File: config.mk
export PLATFORM = ihp-sg13g2
export DESIGN_NAME = multi_ball_renderer
export DESIGN_NICKNAME = d
export VERILOG_FILES = /design/src/rtl/multi_ball_renderer.sv
export SDC_FILE = /design/constraint.sdc
export NUM_CORES = 2
export LEC_CHECK = 0
export BUFFER_PORTS_ARGS = -buffer_cell sg13g2_buf_2
export CORE_MARGIN = 25
export CORE_UTILIZATION = 45
export DETAILED_ROUTE_END_ITERATION = 6
export SLEW_MARGIN = 20
export SYNTH_ARGS = -nofsm -noshare
export SYNTH_HDL_FRONTEND = slang
export SYNTH_SLANG_ARGS = --single-unit
File: constraint.sdc
create_clock -name clk -period 6.78 [get_ports clk]
set_input_delay 1.695 -clock clk [delete_from_list [all_inputs] [get_ports clk]]
set_output_delay 1.695 -clock clk [all_outputs]
set_load 0.005 [all_outputs]
File: src/rtl/multi_ball_renderer.sv
// multi_ball_renderer: draws N_BALLS bouncing balls with shadow rings over a
// solid background. Colour and syncs leave two clocks after the sync
// generator's position, and ball motion is advanced once per frame in
// vertical blank, one ball per clock.
module multi_ball_renderer #(
    parameter int          N_BALLS  = 4,
    parameter int          RADIUS   = 20,
    parameter int          SHADOW   = 4,
    parameter int          H_ACTIVE = 640,
    parameter int          V_ACTIVE = 480,
    parameter logic [5:0]  BG_COLOR = 6'b00_00_10
) (
    input  logic        clk,
    input  logic        rst_n,
    input  logic [9:0]  hpos,
    input  logic [9:0]  vpos,
    input  logic        display_on,
    input  logic        hsync_in,
    input  logic        vsync_in,
    input  logic        pause,
    input  logic [2:0]  speed,
    output logic [5:0]  rgb,
    output logic        hsync_out,
    output logic        vsync_out,
    output logic        busy
);

    localparam int          IDX_W    = (N_BALLS > 1) ? $clog2(N_BALLS) : 1;
    localparam logic [IDX_W-1:0] LAST_IDX = IDX_W'(N_BALLS - 1);
    localparam logic [10:0] X_HI     = 11'(H_ACTIVE - RADIUS);
    localparam logic [10:0] Y_HI     = 11'(V_ACTIVE - RADIUS);
    localparam logic [10:0] POS_LO   = 11'(RADIUS);
    localparam logic [9:0]  NEAR_LIM = 10'(RADIUS + SHADOW);
    localparam logic [20:0] HIT_SQ   = 21'(RADIUS * RADIUS);
    localparam logic [20:0] SHADE_SQ = 21'((RADIUS + SHADOW) * (RADIUS + SHADOW));
    localparam logic [5:0]  SHADE_COLOR = 6'b01_01_01;

    typedef enum logic {
        IDLE,
        UPDATE
    } state_t;

    // One axis step with clamped bounce; result is {newDir, newPos}.
    function automatic logic [10:0] stepAxis(
        input logic [9:0]  pos,
        input logic        dir,
        input logic [3:0]  step,
        input logic [10:0] lo,
        input logic [10:0] hi
    );
        logic [10:0] wide;
        logic [10:0] sum;
        wide = {1'b0, pos};
        sum  = wide + {7'd0, step};
        if (dir) begin
            if (sum >= hi) return {1'b0, hi[9:0]};
            else           return {1'b1, sum[9:0]};
        end else begin
            if (wide <= lo + {7'd0, step}) return {1'b1, lo[9:0]};
            else                           return {1'b0, pos - {6'd0, step}};
        end
    endfunction

    // Ball colour chosen by index modulo four.
    function automatic logic [5:0] palette(input int i);
        case (i % 4)
            0:       return 6'b11_10_00;
            1:       return 6'b11_00_00;
            2:       return 6'b00_11_00;
            default: return 6'b11_00_11;
        endcase
    endfunction

    state_t           state_q;
    logic [IDX_W-1:0] idx_q;
    logic [3:0]       step_q;
    logic             busy_q;
    logic [9:0]       x_q    [N_BALLS];
    logic [9:0]       y_q    [N_BALLS];
    logic             xdir_q [N_BALLS];
    logic             ydir_q [N_BALLS];
    logic [10:0]      xUpd_d;
    logic [10:0]      yUpd_d;

    logic [9:0]       adx_d  [N_BALLS];
    logic [9:0]       ady_d  [N_BALLS];
    logic             near_d [N_BALLS];
    logic [9:0]       adx_q  [N_BALLS];
    logic [9:0]       ady_q  [N_BALLS];
    logic             near_q [N_BALLS];
    logic             disp1_q;
    logic             hs1_q;
    logic             vs1_q;

    logic [20:0]      dist_d [N_BALLS];
    logic [N_BALLS-1:0] hit_d;
    logic [N_BALLS-1:0] shade_d;
    logic [5:0]       rgb_d;
    logic [5:0]       rgb_q;
    logic             hs2_q;
    logic             vs2_q;

    // Next position and direction of the ball currently being updated.
    always_comb begin
        xUpd_d = stepAxis(x_q[idx_q], xdir_q[idx_q], step_q, POS_LO, X_HI);
        yUpd_d = stepAxis(y_q[idx_q], ydir_q[idx_q], step_q, POS_LO, Y_HI);
    end

    // Update FSM: on the vblank trigger, walk every ball once with a latched step.
    always_ff @(posedge clk) begin
        if (!rst_n) begin
            state_q <= IDLE;
            idx_q   <= '0;
            step_q  <= 4'd1;
            busy_q  <= 1'b0;
            for (int i = 0; i < N_BALLS; i++) begin
                x_q[i]    <= 10'(H_ACTIVE / 2 + 32 * i);
                y_q[i]    <= 10'(V_ACTIVE / 2 - 16 * i);
                xdir_q[i] <= ((i % 2) == 0);
                ydir_q[i] <= (((i / 2) % 2) == 0);
            end
        end else begin
            case (state_q)
                IDLE: begin
                    if (hpos == 10'd0 && vpos == 10'(V_ACTIVE) && !pause) begin
                        state_q <= UPDATE;
                        idx_q   <= '0;
                        step_q  <= {1'b0, speed} + 4'd1;
                        busy_q  <= 1'b1;
                    end
                end
                UPDATE: begin
                    x_q[idx_q]    <= xUpd_d[9:0];
                    xdir_q[idx_q] <= xUpd_d[10];
                    y_q[idx_q]    <= yUpd_d[9:0];
                    ydir_q[idx_q] <= yUpd_d[10];
                    if (idx_q == LAST_IDX) begin
                        state_q <= IDLE;
                        busy_q  <= 1'b0;
                    end else begin
                        idx_q <= idx_q + 1'b1;
                    end
                end
                default: begin
                    state_q <= IDLE;
                    busy_q  <= 1'b0;
                end
            endcase
        end
    end

    // Per-ball axis distances from the current pixel and a coarse proximity box.
    always_comb begin
        for (int i = 0; i < N_BALLS; i++) begin
            adx_d[i]  = (hpos >= x_q[i]) ? (hpos - x_q[i]) : (x_q[i] - hpos);
            ady_d[i]  = (vpos >= y_q[i]) ? (vpos - y_q[i]) : (y_q[i] - vpos);
            near_d[i] = (adx_d[i] <= NEAR_LIM) && (ady_d[i] <= NEAR_LIM);
        end
    end

    // Pixel stage 1: capture distances, proximity flags and the video controls.
    always_ff @(posedge clk) begin
        if (!rst_n) begin
            for (int i = 0; i < N_BALLS; i++) begin
                adx_q[i]  <= '0;
                ady_q[i]  <= '0;
                near_q[i] <= 1'b0;
            end
            disp1_q <= 1'b0;
            hs1_q   <= 1'b0;
            vs1_q   <= 1'b0;
        end else begin
            for (int i = 0; i < N_BALLS; i++) begin
                adx_q[i]  <= adx_d[i];
                ady_q[i]  <= ady_d[i];
                near_q[i] <= near_d[i];
            end
            disp1_q <= display_on;
            hs1_q   <= hsync_in;
            vs1_q   <= vsync_in;
        end
    end

    // Squared distance tests and colour priority: lowest-index hit, then shade, then background.
    always_comb begin
        hit_d   = '0;
        shade_d = '0;
        rgb_d   = BG_COLOR;
        for (int i = 0; i < N_BALLS; i++) begin
            dist_d[i]  = {11'd0, adx_q[i]} * {11'd0, adx_q[i]}
                       + {11'd0, ady_q[i]} * {11'd0, ady_q[i]};
            hit_d[i]   = near_q[i] && (dist_d[i] <= HIT_SQ);
            shade_d[i] = near_q[i] && (dist_d[i] <= SHADE_SQ);
        end
        if (|shade_d) rgb_d = SHADE_COLOR;
        for (int i = N_BALLS - 1; i >= 0; i--) begin
            if (hit_d[i]) rgb_d = palette(i);
        end
        if (!disp1_q) rgb_d = 6'b00_00_00;
    end

    // Pixel stage 2: registered colour and the second sync delay.
    always_ff @(posedge clk) begin
        if (!rst_n) begin
            rgb_q <= '0;
            hs2_q <= 1'b0;
            vs2_q <= 1'b0;
        end else begin
            rgb_q <= rgb_d;
            hs2_q <= hs1_q;
            vs2_q <= vs1_q;
        end
    end

    assign rgb       = rgb_q;
    assign hsync_out = hs2_q;
    assign vsync_out = vs2_q;
    assign busy      = busy_q;

endmodule

File: ihp-sg13g2_excerpts/config.mk
# Excerpt of ihp-sg13g2/config.mk
# The design's config.mk overrides what is set with ?=.
export DONT_USE_CELLS += \
sg13g2_lgcp_1 \
sg13g2_sighold \
sg13g2_slgcp_1 \
sg13g2_dfrbp_2
export IO_PLACER_V ?= Metal2
export IO_PLACER_H ?= Metal3
export CORE_MARGIN ?= 17.5
export PLACE_DENSITY ?= 0.65
export MIN_ROUTING_LAYER    ?= Metal2
export MAX_ROUTING_LAYER    ?= Metal5
File: ihp-sg13g2_excerpts/tech.lef
# Excerpt of ihp-sg13g2/lef/sg13g2_tech.lef
LAYER Metal2
  TYPE ROUTING ;
  DIRECTION VERTICAL ;
  PITCH 0.48 ;
  WIDTH 0.20 ;
END Metal2
LAYER Metal3
  TYPE ROUTING ;
  DIRECTION HORIZONTAL ;
  PITCH 0.42 ;
  WIDTH 0.20 ;
END Metal3
LAYER Metal4
  TYPE ROUTING ;
  DIRECTION VERTICAL ;
  PITCH 0.48 ;
  WIDTH 0.20 ;
END Metal4
LAYER Metal5
  TYPE ROUTING ;
  DIRECTION HORIZONTAL ;
  PITCH 0.42 ;
  WIDTH 0.20 ;
END Metal5
# Excerpt of ihp-sg13g2/lef/sg13g2_stdcell.lef
SITE CoreSite
  CLASS CORE ;
  SIZE 0.48 BY 3.78 ;
END CoreSite
File: ihp-sg13g2_excerpts/setRC.tcl
# Excerpt of ihp-sg13g2/setRC.tcl
# kohm/um and pF/um, for estimates until the routed wires are extracted.
set_layer_rc -layer Metal2 -resistance 2.53519E-03 -capacitance 1.69121E-04
set_layer_rc -layer Metal3 -resistance 1.54329E-03 -capacitance 1.82832E-04
set_layer_rc -layer Metal4 -resistance 6.31424E-04 -capacitance 1.66454E-04
set_layer_rc -layer Metal5 -resistance 6.84051E-04 -capacitance 8.57431E-05
set_wire_rc -signal -resistance 2.07259E-03 -capacitance 1.73072E-04
set_wire_rc -clock -resistance 2.48603E-03 -capacitance 1.44812E-04
File: ihp-sg13g2_excerpts/cells.lib
/* An excerpt, not the whole library; the values are those that the flow read. It holds, for a
   selection of cell families, the type with the most instances after synthesis. Some cells of the
   worst setup path after synthesis are included. Some of that path's arcs have their delay table,
   with only the index points near the path's slews and loads. Everything else is left out. */
/* ihp-sg13g2/lib/sg13g2_stdcell_typ_1p20V_25C.lib */
library (sg13g2_stdcell_typ_1p20V_25C) {
  delay_model : table_lookup;
  capacitive_load_unit (1,pf);
  leakage_power_unit : "1pW";
  time_unit : "1ns";
  voltage_unit : "1V";
  nom_temperature : 25;
  nom_voltage : 1.2;
  operating_conditions (sg13g2_stdcell_typ_1p20V_25C) {
    process : 1;
    temperature : 25;
    voltage : 1.2;
  }
  lu_table_template (TIMING_DELAY_7x7ds1) {
    variable_1 : input_net_transition;
    variable_2 : total_output_net_capacitance;
  }
  cell (sg13g2_and3_1) {
    area : 12.7008;
    pin (X) {
      direction : "output";
      function : "(A*B*C)";
      timing () {
        related_pin : "C";
        timing_sense : positive_unate;
        timing_type : combinational;
        cell_rise (TIMING_DELAY_7x7ds1) {
          index_1 ("0.0186, 0.0966");
          index_2 ("0.001, 0.0234");
          values ( \
            "0.102966, 0.178324", \
            "0.132, 0.208011" \
          );
        }
      }
    }
    pin (A) {
      direction : "input";
      capacitance : 0.00253572;
    }
    pin (B) {
      direction : "input";
      capacitance : 0.00251441;
    }
    pin (C) {
      direction : "input";
      capacitance : 0.00252248;
    }
  }
  cell (sg13g2_buf_1) {
    area : 7.2576;
    cell_leakage_power : 110.317;
    pin (X) {
      direction : "output";
      function : "A";
      timing () {
        related_pin : "A";
        timing_sense : positive_unate;
        timing_type : combinational;
        cell_fall (TIMING_DELAY_7x7ds1) {
          index_1 ("0.0186, 0.0966");
          index_2 ("0.001, 0.0234");
          values ( \
            "0.0526983, 0.107891", \
            "0.0854813, 0.142136" \
          );
        }
      }
    }
    pin (A) {
      direction : "input";
      capacitance : 0.00226339;
    }
  }
  cell (sg13g2_nand2_1) {
    area : 7.2576;
    cell_leakage_power : 81.2456;
    pin (Y) {
      direction : "output";
      function : "!(A*B)";
    }
    pin (A) {
      direction : "input";
      capacitance : 0.00288593;
    }
    pin (B) {
      direction : "input";
      capacitance : 0.00297812;
    }
  }
  cell (sg13g2_nor4_1) {
    area : 10.8864;
    pin (Y) {
      direction : "output";
      function : "!(A+B+C+D)";
      timing () {
        related_pin : "A";
        timing_sense : negative_unate;
        timing_type : combinational;
        cell_rise (TIMING_DELAY_7x7ds1) {
          index_1 ("0.0186, 0.0966, 0.174");
          index_2 ("0.001, 0.0234");
          values ( \
            "0.11587, 0.382602", \
            "0.141161, 0.408673", \
            "0.158012, 0.427982" \
          );
        }
      }
    }
    pin (A) {
      direction : "input";
      capacitance : 0.00298675;
    }
    pin (B) {
      direction : "input";
      capacitance : 0.003003;
    }
    pin (C) {
      direction : "input";
      capacitance : 0.00297233;
    }
    pin (D) {
      direction : "input";
      capacitance : 0.00283259;
    }
  }
  cell (sg13g2_o21ai_1) {
    area : 9.072;
    cell_leakage_power : 126.64;
    pin (Y) {
      direction : "output";
      function : "!((A1+A2)*B1)";
      timing () {
        related_pin : "A2";
        timing_sense : negative_unate;
        timing_type : combinational;
        cell_fall (TIMING_DELAY_7x7ds1) {
          index_1 ("0.0186, 0.0966, 0.174");
          index_2 ("0.001, 0.0234, 0.039");
          values ( \
            "0.0393224, 0.133673, 0.19786", \
            "0.0625656, 0.168741, 0.233757", \
            "0.0752713, 0.197652, 0.26575" \
          );
        }
      }
    }
    pin (A1) {
      direction : "input";
      capacitance : 0.00337155;
    }
    pin (A2) {
      direction : "input";
      capacitance : 0.0033406;
    }
    pin (B1) {
      direction : "input";
      capacitance : 0.00320963;
    }
  }
  cell (sg13g2_xor2_1) {
    area : 14.5152;
    pin (X) {
      direction : "output";
      function : "(A^B)";
      timing () {
        related_pin : "B";
        timing_sense : non_unate;
        timing_type : combinational;
        cell_fall (TIMING_DELAY_7x7ds1) {
          index_1 ("0.0966, 0.174");
          index_2 ("0.001, 0.0234");
          values ( \
            "0.0684126, 0.17613", \
            "0.0867431, 0.213214" \
          );
        }
      }
    }
    pin (A) {
      direction : "input";
      capacitance : 0.00574527;
    }
    pin (B) {
      direction : "input";
      capacitance : 0.00513561;
    }
  }
}
After elaboration in Yosys (flattened, before gate mapping)
Memory sizes are Yosys's and may differ from the RTL's. A register that Yosys moved wholly into a read port is not among the register bits.
Cells that the tools add are included.
W data, S select, Z words.
{"block": "totals", "input_bits": 29, "wordCells": 194, "mem_bits_rw": 172, "mem_count": 7, "register_bits": 19, "output_inout_bits": 9}
{"block": "classes", "n_lt_le_gt_ge": 28, "muxes": 65, "eq_ne": 5, "n_mul": 8, "bitwise": 15, "addsub": 27, "n_reduce_logical": 27}
{"memory": "adx_q", "words": 4, "word_bits": 10, "rd": 4, "rd_ports_with_merged_regs": 0, "wr": 4, "line": "88", "source": "logic [9:0] adx_q [N_BALLS];"}
{"memory": "ady_q", "words": 4, "word_bits": 10, "rd": 4, "rd_ports_with_merged_regs": 0, "wr": 4, "line": "89", "source": "logic [9:0] ady_q [N_BALLS];"}
{"memory": "x_q", "words": 4, "word_bits": 10, "rd": 5, "rd_ports_with_merged_regs": 1, "wr": 4, "line": "78", "source": "logic [9:0] x_q [N_BALLS];"}
{"memory": "y_q", "words": 4, "word_bits": 10, "rd": 5, "rd_ports_with_merged_regs": 1, "wr": 4, "line": "79", "source": "logic [9:0] y_q [N_BALLS];"}
{"memory": "near_q", "words": 4, "word_bits": 1, "rd": 4, "rd_ports_with_merged_regs": 0, "wr": 4, "line": "90", "source": "logic near_q [N_BALLS];"}
{"memory": "xdir_q", "words": 4, "word_bits": 1, "rd": 1, "rd_ports_with_merged_regs": 1, "wr": 4, "line": "80", "source": "logic xdir_q [N_BALLS];"}
{"memory": "1 more memories"}
{"cell": "$mux W10", "n": 18}
{"cell": "$mul A10 B10 Y20", "n": 8}
{"cell": "$sub A10 B10 Y10", "n": 16}
{"cell": "$add A20 B20 Y21", "n": 4}
{"cell": "$le A21 B10 Y1 const B", "n": 4}
{"cell": "$le A21 B9 Y1 const B", "n": 4}
{"cell": "$ge A10 B10 Y1", "n": 8}
{"cell": "$le A10 B5 Y1 const B", "n": 8}
{"cell": "$mux W11", "n": 6}
{"cell": "$mux W2", "n": 14}
{"cell": "$mux W6", "n": 4}
{"cell": "$add A10 B4 Y11", "n": 2}
{"cell": "$reduce_or A10 Y1", "n": 2}
{"cell": "$sub A10 B4 Y10", "n": 2}
{"cell": "$mux W1", "n": 19}
{"cell": "$logic_and A1 B1 Y1", "n": 14}
{"cell": "$or A1 B1 Y1", "n": 12}
{"cell": "$ge A11 B10 Y1 const B", "n": 1}
{"cell": "$ge A11 B9 Y1 const B", "n": 1}
{"cell": "$le A10 B11 Y1", "n": 1}
{"cell": "$eq A10 B9 Y1 const B", "n": 1}
{"cell": "$le A10 B6 Y1", "n": 1}
{"cell": "$logic_not A10 Y1", "n": 1}
{"cell": "$reduce_and A2 Y1", "n": 4}
{"cell": "14 further kinds", "n": 20}

Depth between registers and ports, before layout
An unclocked memory read counts as a cell.
{"block": "depth", "depth_word": 11, "depth_mapped": 35, "ltp_nobuf": 23}

Least setup slack after synthesis
No wires, ideal clock.
{"block": "synth_path", "path_type": "input to register", "start": "input port vpos[0]", "end": "memory near_q[1]", "path_stages": 31, "arrival_time_ns": 4.609, "slack_ns": 2.032, "setup_time_ns": 0.139, "t_required_ns": 6.641, "path_buffers": 9, "cell_sequence": "buf_1 > nor2b_1 > buf_1 > a21o_1 > buf_1 > o21ai_1 > and3_1 > buf_1 > o21ai_1 > a221oi_1 > buf_1 > nor3_1 > o21ai_1 > a21oi_1 > a221oi_1 > buf_1 > nand2b_1 > buf_1 > a21oi_1 > o21ai_1 > and2_1 > buf_1 > nand3_1 > and3_1 > o21ai_1 > buf_1 > and2_1 > nor4_1 > nor4_1 > xor2_1 > nor4_1"}
{"element": "from (decl)", "line": "16", "source": "input logic [9:0] vpos,"}
{"element": "to (decl)", "line": "90"}

Cells and area after synthesis, for the excerpt's cell types
{"lib_cell": "nand2_1", "n": 983, "area_um2": 7134.2}
{"lib_cell": "o21ai_1", "n": 905, "area_um2": 8210.2}
{"lib_cell": "buf_1", "n": 830, "area_um2": 6023.8}
{"lib_cell": "xor2_1", "n": 267, "area_um2": 3875.6}
{"lib_cell": "nor4_1", "n": 96, "area_um2": 1045.1}
{"lib_cell": "and3_1", "n": 75, "area_um2": 952.6}
{"lib_cell": "types not in the excerpt (35)", "n": 6186, "area_um2": 74271.3}
{"lib_cell": "all cells", "n": 9342, "area_um2": 101512.7}

Cell delays on the worst setup path before layout
No wires, ideal clock.
{"block": "synth_path_start", "path_type": "input to register", "input_arrival_ns": 1.6950}
{"lib_cell": "buf_1", "arc": "A -> X", "edge_in_out": "rise -> rise", "in_slew_ns": 0.0000, "load_cap_pF": 0.0267, "cell_delay_ns": 0.1165, "t_out_ns": 1.8115}
{"lib_cell": "nor2b_1", "arc": "A -> Y", "edge_in_out": "rise -> fall", "in_slew_ns": 0.1170, "load_cap_pF": 0.0022, "cell_delay_ns": 0.0506, "t_out_ns": 1.8622}
{"lib_cell": "buf_1", "arc": "A -> X", "edge_in_out": "fall -> fall", "in_slew_ns": 0.0332, "load_cap_pF": 0.0148, "cell_delay_ns": 0.0929, "t_out_ns": 1.9551}
{"lib_cell": "a21o_1", "arc": "A2 -> X", "edge_in_out": "fall -> fall", "in_slew_ns": 0.0548, "load_cap_pF": 0.0022, "cell_delay_ns": 0.1186, "t_out_ns": 2.0737}
{"lib_cell": "buf_1", "arc": "A -> X", "edge_in_out": "fall -> fall", "in_slew_ns": 0.0258, "load_cap_pF": 0.0091, "cell_delay_ns": 0.0757, "t_out_ns": 2.1494}
{"lib_cell": "o21ai_1", "arc": "A2 -> Y", "edge_in_out": "fall -> rise", "in_slew_ns": 0.0381, "load_cap_pF": 0.0026, "cell_delay_ns": 0.0771, "t_out_ns": 2.2265}
{"lib_cell": "and3_1", "arc": "C -> X", "edge_in_out": "rise -> rise", "in_slew_ns": 0.0652, "load_cap_pF": 0.0023, "cell_delay_ns": 0.1247, "t_out_ns": 2.3512}
{"lib_cell": "buf_1", "arc": "A -> X", "edge_in_out": "rise -> rise", "in_slew_ns": 0.0303, "load_cap_pF": 0.0095, "cell_delay_ns": 0.0796, "t_out_ns": 2.4308}
{"lib_cell": "o21ai_1", "arc": "A2 -> Y", "edge_in_out": "rise -> fall", "in_slew_ns": 0.0488, "load_cap_pF": 0.0029, "cell_delay_ns": 0.0569, "t_out_ns": 2.4876}
{"lib_cell": "a221oi_1", "arc": "B1 -> Y", "edge_in_out": "fall -> rise", "in_slew_ns": 0.0491, "load_cap_pF": 0.0023, "cell_delay_ns": 0.1175, "t_out_ns": 2.6052}
{"lib_cell": "buf_1", "arc": "A -> X", "edge_in_out": "rise -> rise", "in_slew_ns": 0.1012, "load_cap_pF": 0.0088, "cell_delay_ns": 0.1074, "t_out_ns": 2.7126}
{"lib_cell": "nor3_1", "arc": "C -> Y", "edge_in_out": "rise -> fall", "in_slew_ns": 0.0484, "load_cap_pF": 0.0032, "cell_delay_ns": 0.0385, "t_out_ns": 2.7511}
{"lib_cell": "(+7 left out)"}
{"lib_cell": "o21ai_1", "arc": "A1 -> Y", "edge_in_out": "fall -> rise", "in_slew_ns": 0.0610, "load_cap_pF": 0.0055, "cell_delay_ns": 0.1140, "t_out_ns": 3.4816}
{"lib_cell": "and2_1", "arc": "A -> X", "edge_in_out": "rise -> rise", "in_slew_ns": 0.0944, "load_cap_pF": 0.0023, "cell_delay_ns": 0.1016, "t_out_ns": 3.5832}
{"lib_cell": "buf_1", "arc": "A -> X", "edge_in_out": "rise -> rise", "in_slew_ns": 0.0262, "load_cap_pF": 0.0149, "cell_delay_ns": 0.0938, "t_out_ns": 3.6770}
{"lib_cell": "nand3_1", "arc": "C -> Y", "edge_in_out": "rise -> fall", "in_slew_ns": 0.0702, "load_cap_pF": 0.0054, "cell_delay_ns": 0.1018, "t_out_ns": 3.7787}
{"lib_cell": "and3_1", "arc": "A -> X", "edge_in_out": "fall -> fall", "in_slew_ns": 0.0807, "load_cap_pF": 0.0032, "cell_delay_ns": 0.0936, "t_out_ns": 3.8723}
{"lib_cell": "o21ai_1", "arc": "A2 -> Y", "edge_in_out": "fall -> rise", "in_slew_ns": 0.0235, "load_cap_pF": 0.0023, "cell_delay_ns": 0.0695, "t_out_ns": 3.9418}
{"lib_cell": "buf_1", "arc": "A -> X", "edge_in_out": "rise -> rise", "in_slew_ns": 0.0664, "load_cap_pF": 0.0142, "cell_delay_ns": 0.1090, "t_out_ns": 4.0508}
{"lib_cell": "and2_1", "arc": "B -> X", "edge_in_out": "rise -> rise", "in_slew_ns": 0.0682, "load_cap_pF": 0.0030, "cell_delay_ns": 0.0967, "t_out_ns": 4.1475}
{"lib_cell": "nor4_1", "arc": "B -> Y", "edge_in_out": "rise -> fall", "in_slew_ns": 0.0301, "load_cap_pF": 0.0030, "cell_delay_ns": 0.0400, "t_out_ns": 4.1875}
{"lib_cell": "nor4_1", "arc": "A -> Y", "edge_in_out": "fall -> rise", "in_slew_ns": 0.0523, "load_cap_pF": 0.0052, "cell_delay_ns": 0.1771, "t_out_ns": 4.3646}
{"lib_cell": "xor2_1", "arc": "B -> X", "edge_in_out": "rise -> fall", "in_slew_ns": 0.1510, "load_cap_pF": 0.0055, "cell_delay_ns": 0.1056, "t_out_ns": 4.4702}
{"lib_cell": "nor4_1", "arc": "A -> Y", "edge_in_out": "fall -> rise", "in_slew_ns": 0.0748, "load_cap_pF": 0.0014, "cell_delay_ns": 0.1390, "t_out_ns": 4.6092}
{"block": "synth_capture", "arrival_time_ns": 4.6092, "t_required_ns": 6.6410, "slack_ns": 2.0318}

==> out/metrics.cfg <==
[detailed_routing]
first_pass_iters=7
metal4_length_um=16400
dr_total_vias=60766
remaining_drc_errors=0
avgRoutedWirePerCell_um=26.1
drtIter0Drc=4853
antenna_left=0
wirelength_um=229000
via_per_inst=6.92
metal2Wirelength_um=112000
dr_wl_metal3_um=101000

[logic_synthesis]
synth_compound_area_frac=0.228
syn_area_per_cell_um2=10.9
ys_ff_latch=193
synth.mux.area_fraction=0.0415
synth_cell_types=41
yosysTopAreaCellShare=0.114
syn_area_um2=102000
synth.largest_area_cell=xnor2_1
synth_area_leaders=xnor2_1 (11%), dfrbpq_1 (9.3%), o21ai_1 (8.1%)
synth_xor_area_frac=0.152
synth_comb_area_leader=simple AND/OR/NAND/NOR gates
yosysSeqAreaShare=0.0931
yosys.area_share.simple=0.334
ys_warn_count=1
synth_cells=9342

[sta]
skew_ps=11.1
fin_hold_ws_ps=261
drv_fanout=1
fmax_mhz=188
finalHoldViolCount=0
rsz0062_at_grt=false
setup_viol=0
relSlewSlack=0.683
period_share=0.786
drv_slew=0
min_period_ps=5330
worst_slew_pin_slew_ps=794
finalSetupTns_ps=0

[finish]
finalInstanceArea_um2=95900
synthToLayoutAreaGrowth_pct=-5.54
final_util=0.428
layout_common_cells=nand2_1 (983), o21ai_1 (905), nor2_1 (814)
layout_commonest_cell=nand2_1
final_nets=8811
diodes=0
drive_gt1_frac=0.0145

[power]
powerDensity_nw_per_um2=73.5
vdd_drop_max_v=0.00362
total_power_mw=7.05
p_leak_nw=8280

[placement]
place_area_um2=93700
dp_hpwl_um=192000
place.gp.congestion=0.538
io_buffers=37

[grt]
grt_pass1_wl_um=357000
first_global_vias=55632
grt_util_all_layers=0.104
antenna_found_initial=1
grt_overflow=0
grt_max_degree=17

[floorplan]
taps=0
dieWidth_um=525
rows=125
fp.dieH_um=525
initial_utilization=0.453
fp.coreArea_um2=224000
fp.dieArea_um2=276000
io_pins=38

[run_status]
failed_checks=max-fanout violations
status=complete, but fails checks

[clocking]
cts_setup_buffers=0
cts_tree=done
cts_made_buffers=49
clockRootBuffer=buf_16
clk_latency_ps=310
clk_pin_slew_worst_paths_ps=20
hold_buffers=0
clockBufferDepth=3
cts_resized=0
cts_num_sinks=193
htreeDepth=5

[flow_run]
max_cap_violations=0

[setup_path]
startpoint_type=flip-flop
critPathCaptureType=flip-flop
critical_path_class=reg2reg
cp.arrival_ps=5500
cp.required_ps=6950
critPathMaxFanout=8

[hold_path]
hold_class=reg2reg

## sequential cells by signal (all words and copies together) (netlist names), named ones only
register	cells
hsync_out	1
hs1_q	1
adx_q	40
near_q	4
ydir_q	4
ady_q	40
disp1_q	1
state_q	1
x_q	40
vs1_q	1
xdir_q	4
idx_q	2
y_q	40
busy	1
vsync_out	1
rgb	6
step_q	4
## per-layer routing
layer	global-route usage	part of all wire
Metal2	0.254	0.49
Metal3	0.164	0.44
Metal4	0.00558	0.071
Metal5	0	0.0012
## critical path, cell delays in order (launching register included)
cell	delay, ps
dfrbpq_1	260
buf_1	190
buf_1	200
nand2_1	130
xnor2_1	190
buf_1	230
mux2_1	210
nor4_1	280
nor3_1	100
nor3_1	370
a221oi_1	220
or4_1	310
xnor2_1	210
xor2_1	140
o21ai_1	200
nand2_1	140
nor2b_1	130
a221oi_1	110
nor4_1	500
nor2_1	150
mux2_1	150
nor4_1	140
and4_1	220
nand4_1	150
nand2_2	70
nand2b_2	110
nor2b_1	90
## per-stage QoR
stage | setup slack [ps] | cells
3_5_place_dp | 1460 | 8731
6_report | 1450 | 8781
3_3_place_gp | 1620 | 8731
2_1_floorplan | 2030 | 9534
4_1_cts | 1490 | 8781
5_1_grt | 838 | 8781
## synthesized netlist by cell type
cell and count:
nand2_1 983, o21ai_1 905, buf_1 830, nor2_1 814, xnor2_1 794, a21oi_1 692, nand3_1 355, buf_2 341
and2_1 318, nor3_1 272, xor2_1 267, inv_1 260, nand2b_1 260, a221oi_1 231, a22oi_1 224, a21o_1 218
nor2b_1 210, dfrbpq_1 193, mux2_1 182, buf_4 174, nand4_1 160, or2_1 119, nor4_1 96, buf_8 89
and3_1 75, nand3b_1 67, or3_1 60, and4_1 55, or4_1 29, mux4_1 24, inv_2 9, nand2_2 9
nor4_2 7, a21oi_2 5, buf_16 4, nor3_2 4, and2_2 2, nor2_2 2, and3_2 1, nand2b_2 1
tiehi 1
## where the power goes
group,internal [mW],switching [mW]
Combinational,1.50,2.43
Clock,1.05,0.441
Sequential,1.57,0.0557
Total,4.12,2.92
## cell families after synthesis
logic type,after synthesis
simple gates,3899
xor+xnor,1061
buf+inv,1707
compound gates,2275
mux,206
other cells,1
flops,193
## layout make-up
| class | count | area [um2] |
|---|---|---|
| flip-flops and latches | 193 | 9450 |
| inverters | 269 | 1480 |
| clock buffers | 49 | 2220 |
| repair buffers | 635 | 4680 |
| clock inverters | 1 | 5.44 |
| fillers | 14670 | 128000 |
| tie cells | 193 | 1400 |
| multi-input cells | 7441 | 76700 |
## path summary, 6_finish.rpt
check,startpoint,to,slack [ps],cells after the start
worst min register to register,vs1_q,vsync_out,260,1
worst min-delay path,vs1_q,vsync_out,260,1
worst max register to register,ady_q[1][2],rgb[5],1450,26
worst max-delay path,ady_q[1][2],rgb[5],1450,26
Power figures use the tool's default switching activity.
